[src/rtl/wshbn_arbiter_2m.sv]
// Two-master Wishbone arbiter sharing one RAM slave (M0 = I-cache, M1 = D-cache).
// Define WSHBN_ARB_RR_EN for round-robin on contention; default is fixed M0 priority.
`timescale 1ns/1ps

module wshbn_arbiter_2m #(
    parameter int ADDR_WIDTH = 32,
    parameter int WORD_WIDTH = 32
) (
    input  logic                  CLK_I,
    input  logic                  RST_NI,
    input  logic [ADDR_WIDTH-1:0] M0_ADR_I,
    input  logic [WORD_WIDTH-1:0] M0_DAT_I,
    input  logic                  M0_WE_I,
    input  logic                  M0_STB_I,
    input  logic                  M0_CYC_I,
    output logic [WORD_WIDTH-1:0] M0_DAT_O,
    output logic                  M0_ACK_O,
    input  logic [ADDR_WIDTH-1:0] M1_ADR_I,
    input  logic [WORD_WIDTH-1:0] M1_DAT_I,
    input  logic                  M1_WE_I,
    input  logic                  M1_STB_I,
    input  logic                  M1_CYC_I,
    output logic [WORD_WIDTH-1:0] M1_DAT_O,
    output logic                  M1_ACK_O,
    output logic [ADDR_WIDTH-1:0] S_ADR_O,
    output logic [WORD_WIDTH-1:0] S_DAT_O,
    output logic                  S_WE_O,
    output logic                  S_STB_O,
    output logic                  S_CYC_O,
    input  logic [WORD_WIDTH-1:0] S_DAT_I,
    input  logic                  S_ACK_I,
    output logic [1:0]            GNT_O
);

    // State encoding doubles as the one-hot grant vector.
    typedef enum logic [1:0] {
        IDLE = 2'b00,
        GNT0 = 2'b01,
        GNT1 = 2'b10
    } state_t;

    localparam logic [1:0] OWN_M0 = 2'b01;
    localparam logic [1:0] OWN_M1 = 2'b10;

    state_t     r_state;
    state_t     w_next;
    logic [1:0] r_last_owner;
    logic       w_contest_m1;

`ifdef WSHBN_ARB_RR_EN
    // On contention, favour whichever master did not own the bus last.
    assign w_contest_m1 = (r_last_owner == OWN_M0);
`else
    // Fixed priority: M0 always wins; last_owner is tracked but not consulted.
    assign w_contest_m1 = 1'b0;
    logic w_unused_last;
    assign w_unused_last = ^r_last_owner;
`endif

    // Next-state: grants are held for the whole cycle and handed over directly.
    always_comb begin
        w_next = r_state;
        case (r_state)
            IDLE: begin
                if (M0_CYC_I && M1_CYC_I)
                    w_next = w_contest_m1 ? GNT1 : GNT0;
                else if (M0_CYC_I)
                    w_next = GNT0;
                else if (M1_CYC_I)
                    w_next = GNT1;
            end
            GNT0: begin
                if (!M0_CYC_I)
                    w_next = M1_CYC_I ? GNT1 : IDLE;
            end
            GNT1: begin
                if (!M1_CYC_I)
                    w_next = M0_CYC_I ? GNT0 : IDLE;
            end
            default: w_next = IDLE;
        endcase
    end

    // State register; reset drops any transfer in flight.
    always_ff @(posedge CLK_I or negedge RST_NI) begin
        if (!RST_NI)
            r_state <= IDLE;
        else
            r_state <= w_next;
    end

    // Remember the master granted most recently, captured on grant entry.
    always_ff @(posedge CLK_I or negedge RST_NI) begin
        if (!RST_NI) begin
            r_last_owner <= OWN_M1;
        end else if (w_next != r_state) begin
            if (w_next == GNT0)
                r_last_owner <= OWN_M0;
            else if (w_next == GNT1)
                r_last_owner <= OWN_M1;
        end
    end

    // Route the owner onto the slave and the slave response back to the
    // owner only; routing follows the registered state, so an ack in the
    // owner's final cycle never leaks to the next owner.
    always_comb begin
        S_ADR_O  = '0;
        S_DAT_O  = '0;
        S_WE_O   = 1'b0;
        S_STB_O  = 1'b0;
        S_CYC_O  = 1'b0;
        M0_DAT_O = '0;
        M0_ACK_O = 1'b0;
        M1_DAT_O = '0;
        M1_ACK_O = 1'b0;
        case (r_state)
            GNT0: begin
                S_ADR_O  = M0_ADR_I;
                S_DAT_O  = M0_DAT_I;
                S_WE_O   = M0_WE_I;
                S_STB_O  = M0_STB_I;
                S_CYC_O  = M0_CYC_I;
                M0_DAT_O = S_DAT_I;
                M0_ACK_O = S_ACK_I;
            end
            GNT1: begin
                S_ADR_O  = M1_ADR_I;
                S_DAT_O  = M1_DAT_I;
                S_WE_O   = M1_WE_I;
                S_STB_O  = M1_STB_I;
                S_CYC_O  = M1_CYC_I;
                M1_DAT_O = S_DAT_I;
                M1_ACK_O = S_ACK_I;
            end
            default: ;
        endcase
    end

    assign GNT_O = r_state;

endmodule

[config.mk]
export PLATFORM = ihp-sg13g2
export DESIGN_NAME = wshbn_arbiter_2m
export DESIGN_NICKNAME = d
export VERILOG_FILES = /design/src/rtl/wshbn_arbiter_2m.sv
export SDC_FILE = /design/constraint.sdc
export NUM_CORES = 1
export LEC_CHECK = 0
export ABC_AREA = 1
export BUFFER_PORTS_ARGS = -buffer_cell sg13g2_buf_1
export CORE_MARGIN = 24
export CORE_UTILIZATION = 27
export CTS_CLUSTER_SIZE = 7
export DETAILED_ROUTE_END_ITERATION = 8
export MAX_ROUTING_LAYER = Metal4
export PLACE_DENSITY = 0.8
export SYNTH_ARGS = -nofsm -noshare
export SYNTH_HDL_FRONTEND = slang
export SYNTH_SLANG_ARGS = --single-unit
[constraint.sdc]
create_clock -name CLK_I -period 0.9 [get_ports CLK_I]
set_input_delay 0.27 -clock CLK_I [delete_from_list [all_inputs] [get_ports CLK_I]]
set_output_delay 0.27 -clock CLK_I [all_outputs]
set_load 0.005 [all_outputs]
* After elaboration in Yosys (flattened, before gate mapping)
Cells that the tools add are included.
** Word-level totals
- Register bits :: 2
- Input bits :: 169
- Output and inout bits :: 135
- Logic and storage cells :: 26
** Operators by class
- Equal/unequal tests :: 5
- Muxes and demuxes :: 17
- Reductions and logical operators :: 3
** Operators with widths (count)
- 32-bit case mux with 2 select lines :: 2
- 32-bit two-way mux :: 2
- 2-bit two-way mux :: 6
- 1-bit case mux with 2 select lines :: 3
- 2-bit case mux with 3 select lines :: 1
- 2-bit != test (second input constant) :: 2
- 4-bit != test (second input constant) :: 1
- 1-bit two-way mux :: 3
- 3-bit AND reduction :: 1
- 2-bit by 1-bit == test with 1-bit output (second input constant) :: 1
- 2-bit == test (second input constant) :: 1
- 2-bit zero test :: 1
- 1-bit logical AND :: 1

* Logic depth before layout (Yosys ltp)
Gate-level depths: netlist of the first run.
- Depth after elaboration :: 4
- Gate-level depth with buffers :: 7
- Mapped depth without buffers :: 4

* Worst setup path after synthesis of the first run
OpenSTA, ideal clock, no wires.
- Kind :: register to output
- Start point :: register r_state[1], in the netlist GNT_O[1]
- End point :: output port S_ADR_O[11]
- Arrival :: 0.647 ns
- Required time :: 0.630 ns
- Setup slack :: -0.017 ns
- Stages on the path, launching flop included :: 8
- Buffers on the path :: 3
- Path through :: dfrbpq_1 inv_1 nor2_1 buf_2 buf_8 buf_8 nand2_1 nand2_1
** Between the ends
- Word-level cells in the longest chain between the ends :: 2
- Elaborated cells between the ends (all ways) :: 3
- Those cells by class :: eq/ne (2); mux (1)
** Ends and longest elaborated chain
- start: declaration :: RTL line 45 : state_t r_state;
- start signal: assignment :: RTL line 89 : r_state <= w_next;
- 2-bit == test or 2-bit by 1-bit == test with 1-bit output (tied branches) :: RTL line 117 : case (r_state)
- 32-bit case mux with 2 select lines * :: RTL line 117
- end: declaration :: RTL line 25 : output logic [ADDR_WIDTH-1:0] S_ADR_O,
Every way passes the cells marked *; elsewhere a longest branch is shown, timed or not.

* Worst setup path in the final report of the first run
- Start point :: register r_state[1], in the netlist GNT_O[1]
- End point :: output port S_DAT_O[28]
** Between the ends
- Word-level cells in the longest chain between the ends :: 2
- Elaborated cells between the ends (all ways) :: 3
- Those cells by class :: eq/ne (2); mux (1)
** Ends and longest elaborated chain
- 2-bit == test or 2-bit by 1-bit == test with 1-bit output (tied branches) :: RTL line 117
- 32-bit case mux with 2 select lines * :: RTL line 117
- end: declaration :: RTL line 26 : output logic [WORD_WIDTH-1:0] S_DAT_O,
Marks and branches as above.

==> flow_metrics.py, run 1 <==
metrics = {
    "sta": {
        "slew_headroom": 0.9625,
        "fin_crit_sh": 1.307,
        "fin_crit_ps": 1176,
        "hold_slack_ps": 298.9,
        "drv_slew": 0,
        "hold_viol_final": 0,
        "finalSetupTns_ps": -31350,
        "layout_setup_ws_ps": -275.9,
        "tightest_slew_ps": 94.04,
        "fmaxAchievable_ghz": 0.8504,
        "setup_viol": 133,
        "rsz0062_at_grt": "true",
        "drv_fanout": 0,
        "finClkSkew_ps": 2.171,
    },
    "clocking": {
        "clock_latency_ps": 150,
        "numClockSinks": 2,
        "cts_max_path_buffers": 2,
        "cts_tree": "built",
        "cts_buffers": 3,
        "clk_pin_slew_worst_paths_ps": 30,
        "htree_levels": 1,
        "cts_hold_buf": 0,
        "root_buffer": "buf_4",
    },
    "setup_path": {
        "arrival_ps": 910,
        "worstPathRequired_ps": 630,
        "crit_path_max_fanout": 7,
        "worstSetupStartpointType": "flop",
        "crit_path_cell_trace": "inv_2 -> nor2_2 -> buf_8 -> buf_16 -> buf_16 -> nand2_2 -> nand2_2 -> buf_2",
        "worstSetupPathType": "flop to primary output",
        "rrSetupSlack_ps": 160,
        "end_kind": "primary output",
        "r2r_start": "GNT_O[1]",
        "path_buf_inv": 5,
        "slowest_delay_ps": 200,
        "critical-path-top-delay-family": "buffers and inverters",
        "slowest_stage": "dfrbpq_2",
        "r2r_cells": 6,
        "r2r_end": "GNT_O[1]",
    },
    "synthesis": {
        "synth_flop_cell": "dfrbpq_1",
        "synth_cell_type_count": 11,
        "ys_seq_area_frac": 0.03835,
        "netlist.area_leader.share": 0.5710,
        "avgSynthCellArea_um2": 7.626,
        "syn_area_um2": 2555,
        "synth_nets": 504,
        "synth_commonest_cells": "nand2_1 (201), nor2_1 (71), inv_1 (36)",
        "synth.most_common_cell": "nand2_1",
        "synth_warnings": 1,
        "yosysTopAreaCell": "nand2_1",
        "ys_ff_latch": 2,
        "ys_top_cells_by_area": "nand2_1 (57%), nor2_1 (20%), inv_1 (7.7%)",
        "syn_inst": 335,
    },
    "finish": {
        "area_growth_pct": 152.1,
        "diodes": 0,
        "stdcell_count": 673,
        "nNetsFinal": 843,
        "largest_reg_flops": 2,
        "drive_gt1_frac": 0.4235,
        "n_fill_cell": 475,
    },
    "grt": {
        "grt_max_degree": 9,
        "antenna_found_initial": 0,
        "track_usage": 0.1473,
        "grt-ovfl-total": 0,
        "grt_pass1_vias": 3043,
        "grt_pass1_wl_mm": 24.31,
    },
    "routing": {
        "drt_iter0_markers": 198,
        "routedWlPerCell_um": 27.07,
        "wl_metal4_um": 582,
        "vias": 3119,
        "drt-metal2-wl_mm": 8.829,
        "wl_mm": 18.22,
        "antenna_left": 0,
        "drcViolationCount": 0,
        "viasPerCell": 4.634,
        "dr_wl_metal3_mm": 8.803,
        "drtPass1Iterations": 4,
    },
    "placed_design": {
        "globalplace.congestion": 0.8319,
        "dpl.cell_count": 662,
        "dpl.hpwl_mm": 15.47,
        "place_ws_ps": -186.4,
        "io_buffers": 303,
    },
    "pwr": {
        "peakVddDrop_mv": 2.452,
        "p_per_area_nw_per_um2": 256.4,
        "total_power_mw": 1.651,
        "leakage_nw": 240.0,
    },
    "die": {
        "dieArea_um2": 21100,
        "die_w_um": 145.3,
        "core_area_um2": 9163,
        "num_io_pins": 304,
        "nWellTaps": 0,
        "rows": 25,
        "fp.dieH_um": 145.3,
        "start_util": 0.2788,
    },
    "job": {
        "maxCapViolations": 0,
    },
    "status": {
        "status": "finished with violations",
        "violations": "negative setup slack",
    },
    "hold_path": {
        "hp-class": "input port to async pin",
    },
}
-- cell families after synthesis --
logic type / Yosys count / synth area share
flops: 2 / 0.03835
simple gates: 275 / 0.7841
buf+inv: 58 / 0.1776
-- worst register-to-register path, delay by kind of cell, from the launching register on --
kind / cells / stage delay [ps]
buffers and inverters: 3 / 240
flip-flops: 1 / 200
AND/OR/NAND/NOR: 3 / 180
-- power breakdown --
group / internal, mW / total, mW / switching, mW
clock: 0.133 / 0.174 / 0.0404
combinational: 0.740 / 1.34 / 0.604
sequential: 0.129 / 0.133 / 0.00396
-- metrics by stage --
stage / cell area, um^2 / util
global route: 6439 / 0.7028
CTS: 5891 / 0.6430
detailed placement: 5120 / 0.5588
finish: 6439 / 0.7028
floorplan: 2566 / -
global placement: 5120 / 0.5588
-- metal layers --
metal	GRT usage	share of wire	up-vias
Metal1	-	-	1630
Metal2	0.2451	0.48	1375
Metal3	0.1852	0.48	114
Metal4	0	0.032	0
Metal5	-	0	-
-- cell type report --
cell class | instances | area [um^2] | area share
Multi-Input combinational cell | 275 | 2420 | 0.3759
Sequential cell | 2 | 101.6 | 0.01578
Timing Repair Buffer | 355 | 3651 | 0.5669
Clock buffer | 4 | 50.80 | 0.007890
Inverter | 37 | 215.9 | 0.03353
-- cell usage in the layout (no fill, tap or decap) --
cell,n
inv_2,2
nor2_2,21
buf_16,15
dfrbpq_2,2
inv_1,33
nor2_1,51
buf_4,7
buf_8,15
nor2b_1,2
nand2_2,95
buf_1,196
buf_2,126
inv_4,2
nand2_1,106
-- repair_timing --
item,4_1_cts,5_1_grt
resized for setup,179,110
gates cloned,0,0
endpoints found under the hold margin,0,0
pin swaps,1,24
setup endpoints to repair,133,133
setup buffers,3,4
-- how the worst max path moves through the flow --
| stage | start | end | cells past startpoint |
|---|---|---|---|
| 2_1_floorplan | GNT_O[1] | S_ADR_O[11] | 7 |
| 5_1_grt | GNT_O[1] | S_DAT_O[23] | 8 |
| 6_report | GNT_O[1] | S_DAT_O[28] | 8 |
| 4_1_cts | GNT_O[1] | S_DAT_O[27] | 7 |
| 3_3_place_gp | GNT_O[1] | S_ADR_O[25] | 7 |
| 3_5_place_dp | GNT_O[1] | S_ADR_O[22] | 7 |
Note: power is estimated with default switching activity, not from simulation.
==> run 2: changes to the inputs <==
Settings changed: CORE_UTILIZATION 27 to 25, PLACE_DENSITY 0.8 to 0.75.
==> flow_metrics.py, run 2 (synthesis results as in run 1) <==
metrics = {
    "pwr": {
        "switching_power_mw": 0.6854,
        "combPwrFrac": 0.822,
        "peakVddDrop_mv": 4.469,
        "p_per_area_nw_per_um2": 261.0,
        "switching_share": 0.3958,
        "leakage_nw": 275.4,
        "pwr-share-seq": 0.076,
        "clock_power_share": 0.101,
        "internal_power_mw": 1.046,
    },
    "routing": {
        "wl_metal4_um": 483,
        "wl_mm": 18.96,
        "top_layer": "Metal4",
        "antenna_left": 0,
        "dr_wl_metal3_mm": 9.170,
        "routedWlPerCell_um": 27.88,
        "vias": 3192,
        "viasPerCell": 4.694,
        "drt-metal2-wl_mm": 9.303,
        "drtPass1Iterations": 4,
        "drt_iter0_markers": 200,
        "drcViolationCount": 0,
    },
    "die": {
        "rows": 26,
        "fp.dieH_um": 149.1,
        "die_w_um": 149.1,
        "core_area_um2": 9907,
        "start_util": 0.2579,
        "num_io_pins": 304,
        "nWellTaps": 0,
        "dieArea_um2": 22230,
    },
    "job": {
        "maxCapViolations": 0,
    },
    "clocking": {
        "clock_latency_ps": 150,
        "cts_max_path_buffers": 2,
        "root_buffer": "buf_4",
        "cts_tree": "built",
        "cts_buffers": 3,
        "numClockSinks": 2,
        "clk_pin_slew_worst_paths_ps": 30,
        "cts_hold_buf": 0,
        "htree_levels": 1,
    },
    "finish": {
        "diodes": 0,
        "largest_reg_flops": 2,
        "drive_gt1_frac": 0.4662,
        "layout_commonest_cell": "buf_1",
        "area_growth_pct": 159.7,
        "nNetsFinal": 850,
        "final_cell_mix": "buf_1 (185), buf_2 (139), nand2_1 (122)",
    },
    "sta": {
        "rsz0062_at_grt": "true",
        "slew_headroom": 0.9673,
        "fin_crit_sh": 1.342,
        "tightest_slew_ps": 82.08,
        "fin_crit_ps": 1208,
        "setup_viol": 133,
        "drv_slew": 0,
        "hold_slack_ps": 300.8,
        "finClkSkew_ps": 2.976,
        "fmaxAchievable_ghz": 0.8279,
        "hold_viol_final": 0,
        "drv_fanout": 0,
        "layout_setup_ws_ps": -307.9,
    },
    "placed_design": {
        "place_ws_ps": -218.8,
        "io_buffers": 303,
        "globalplace.congestion": 0.8673,
        "dpl.hpwl_mm": 15.34,
    },
    "status": {
        "status": "finished with violations",
        "violations": "negative setup slack",
    },
    "hold_path": {
        "hp-class": "input port to async pin",
    },
    "setup_path": {
        "worstSetupPathType": "flop to primary output",
        "end_kind": "primary output",
        "worstPathRequired_ps": 630,
        "crit_path_max_fanout": 7,
        "arrival_ps": 940,
        "worstSetupStartpointType": "flop",
    },
    "grt": {
        "track_usage": 0.1446,
        "grt_pass1_wl_mm": 24.85,
        "antenna_found_initial": 0,
        "grt-ovfl-total": 0,
        "grt_pass1_vias": 3092,
        "grt_max_degree": 9,
    },
}
run 2: cell types whose count changed in the layout (fill, tap and decap cells not counted), sizes merged:
| cell | delta |
|---|---|
| buf | +7 |
run 2: worst paths after layout:
kind / from / to / slack, ps / cells past startpoint
max: GNT_O[0] / S_ADR_O[2] / -310 / 8
min: RST_NI / GNT_O[0] / 300 / 1
max reg2reg: GNT_O[0] / GNT_O[1] / 130 / 6
min reg2reg: GNT_O[1] / GNT_O[0] / 380 / 3
max in group asynchronous: RST_NI / GNT_O[1] / 580 / 1
min in group CLK_I: M0_CYC_I / GNT_O[0] / 310 / 2
run 2: cell type report:
class / instances / area [um^2]
inverters: 37 / 244.9
flip-flops and latches: 2 / 101.6
repair buffers: 362 / 3763
clock buffers: 4 / 50.80
fillers: 520 / 3271
multi-input cells: 275 / 2475
run 2: repair_timing:
action                                  4_1_cts  5_1_grt
pin swaps                                    31        7
setup buffers                                 7        6
endpoints found under the setup margin      133      134
gates resized for setup                     265       78
run 2: stage by stage:
step	instance area [um^2]	cells	setup TNS (ps)	power [mW]	utilization
6_report	6635	680	-34090	1.732	0.6698
5_1_grt	6635	680	-40950	1.845	0.6698
4_1_cts	6198	675	-36740	1.580	0.6256
3_5_place_dp	5031	664	-22460	1.022	0.5079
3_3_place_gp	5031	664	-21070	1.002	0.5079
2_1_floorplan	2566	335	0	0.4869	-
run 2: power groups by stage:
stage	logic [mW]	registers [mW]	clock network (mW)
floorplan	0.354	0.133	0
CTS	1.27	0.131	0.180
finish	1.42	0.132	0.176
detailed placement	0.891	0.131	0
global route	1.52	0.133	0.189
global placement	0.870	0.131	0
run 2: routing by layer:
| metal | vias up | global-route usage |
|---|---|---|
| Metal5 | - | - |
| Metal2 | 1434 | 0.2464 |
| Metal3 | 112 | 0.1765 |
| Metal4 | 0 | 0.001048 |
| Metal1 | 1646 | - |
run 2: critical path, stage by stage, from the launching register on:
cell and delay, ps:
dfrbpq_2 180, buf_2 80, nor2_2 80, buf_8 110
buf_8 80, buf_8 70, nand2_2 40, nand2_1 50
buf_2 90
==> run 3: changes to the inputs <==
Settings changed: PLACE_DENSITY 0.75 to 0.78.
==> flow_metrics.py, run 3 (synthesis results as in run 1) <==
metrics = {
    "sta": {
        "finClkSkew_ps": 2.674,
        "fmaxAchievable_ghz": 0.8551,
        "drv_slew": 0,
        "hold_viol_final": 0,
        "layout_setup_ws_ps": -269.5,
        "slew_headroom": 0.9651,
        "tightest_slew_ps": 87.43,
        "setup_viol": 134,
        "rsz0062_at_grt": "true",
        "drv_fanout": 0,
        "fin_crit_ps": 1170,
        "fin_crit_sh": 1.299,
    },
    "routing": {
        "drcViolationCount": 0,
        "wl_mm": 19.71,
        "drtPass1Iterations": 4,
        "antenna_left": 0,
        "routedWlPerCell_um": 28.61,
        "vias": 3229,
        "viasPerCell": 4.687,
        "drt_iter0_markers": 177,
    },
    "clocking": {
        "cts_hold_buf": 0,
        "htree_levels": 1,
        "cts_buffers": 3,
        "numClockSinks": 2,
        "clk_pin_slew_worst_paths_ps": 30,
        "cts_tree": "built",
        "root_buffer": "buf_4",
        "cts_max_path_buffers": 2,
        "clock_latency_ps": 150,
    },
    "finish": {
        "drive_gt1_frac": 0.5341,
        "diodes": 0,
        "layout_commonest_cell": "buf_1",
        "nNetsFinal": 859,
        "n_fill_cell": 475,
        "area_growth_pct": 182.2,
        "largest_reg_flops": 2,
        "final_cell_mix": "buf_1 (187), buf_2 (138), nand2_2 (136)",
        "stdcell_area_um2": 7209,
    },
    "grt": {
        "track_usage": 0.1482,
        "grt_pass1_vias": 3091,
        "grt_pass1_wl_mm": 25.19,
        "antenna_found_initial": 0,
        "grt_max_degree": 9,
        "grt-ovfl-total": 0,
    },
    "die": {
        "nWellTaps": 0,
        "dieArea_um2": 22230,
        "start_util": 0.2579,
        "fp.dieH_um": 149.1,
        "rows": 26,
        "core_area_um2": 9907,
        "num_io_pins": 304,
        "die_w_um": 149.1,
    },
    "placed_design": {
        "place_area_um2": 5367,
        "dpl.hpwl_mm": 15.71,
        "io_buffers": 303,
        "globalplace.congestion": 0.7989,
    },
    "setup_path": {
        "worstSetupPathType": "flop to primary output",
        "arrival_ps": 900,
        "r2r_cells": 13,
        "end_kind": "primary output",
        "worstSetupStartpointType": "flop",
        "crit_path_max_fanout": 8,
        "worstPathRequired_ps": 630,
    },
    "pwr": {
        "peakVddDrop_mv": 3.205,
        "p_per_area_nw_per_um2": 263.8,
        "internal_power_mw": 1.173,
        "switching_power_mw": 0.7287,
        "leakage_nw": 258.5,
        "pwr-share-seq": 0.070,
        "total_power_mw": 1.902,
        "switching_share": 0.3831,
        "clock_power_share": 0.091,
        "combPwrFrac": 0.839,
    },
    "hold_path": {
        "hp-class": "input port to async pin",
    },
    "status": {
        "violations": "negative setup slack",
        "status": "finished with violations",
    },
    "job": {
        "maxCapViolations": 0,
    },
}
-- run 3: cell count changes in the layout (fill, tap and decap cells not counted), moves of 2 or more --
cell | previous run | this run
buf_1 | 185 | 187
buf_16 | 13 | 23
buf_4 | 7 | 4
nand2_1 | 122 | 65
nand2_2 | 79 | 136
nor2_1 | 20 | 34
nor2_2 | 52 | 38
-- run 3: cell type report --
type                       count  area, um^2  area share
multi-input combinational    275        2631      0.3650
timing repair buffer         371        4202      0.5829
inverter                      37       223.2     0.03096
sequential                     2       101.6     0.01410
clock buffer                   4       50.80    0.007048
-- run 3: worst max-delay path: stages, from the launching register on --
cell	delay, ps
dfrbpq_2	200
inv_2	40
nor2_2	60
buf_8	120
buf_16	90
buf_8	70
nand2_2	50
nand2_2	50
buf_8	70
-- run 3: path summary, 6_finish.rpt --
check / start / endpoint / slack, ps
max: GNT_O[1] / S_DAT_O[27] / -270
min: RST_NI / GNT_O[0] / 300
max reg2reg: GNT_O[1] / GNT_O[0] / -210
min reg2reg: GNT_O[0] / GNT_O[0] / 460
max in group asynchronous: RST_NI / GNT_O[1] / 570
min in group CLK_I: M0_CYC_I / GNT_O[0] / 300
-- run 3: what timing repair did --
item                                    CTS  global route
resized for setup                       253           123
pin swaps                                 3            22
setup buffers                            11             7
cloned                                    0             0
endpoints found under the setup margin  133           134
-- run 3: power by group through the flow --
stage,registers [mW],clock network [mW],logic (mW)
after global placement,0.132,0,0.987
final,0.134,0.174,1.59
after CTS,0.133,0.178,1.32
after detailed placement,0.132,0,1.01
after floorplan,0.133,0,0.354
after global routing,0.134,0.185,1.70
-- run 3: routing by layer --
| metal | global-route usage | wire length (um) | vias to the layer above |
|---|---|---|---|
| Metal5 | - | 0 | - |
| Metal4 | 0 | 630 | 0 |
| Metal3 | 0.1690 | 8926 | 122 |
| Metal2 | 0.2694 | 10160 | 1443 |
| Metal1 | - | - | 1664 |
-- run 3: per-stage QoR --
| stage | setup WS [ps] | instances | TNS, ps | utilization | hold slack [ps] |
|---|---|---|---|---|---|
| after floorplan | 4.355 | 335 | 0 | - | 343.2 |
| after global placement | -155.9 | 669 | -14230 | 0.5418 | 416.8 |
| after detailed placement | -186.6 | 669 | -15960 | 0.5418 | 420.5 |
| after CTS | -264.2 | 684 | -32070 | 0.6531 | 297.8 |
| after global routing | -333.6 | 689 | -38700 | 0.7277 | 299.3 |
| final | -269.5 | 689 | -32130 | 0.7277 | 300.1 |
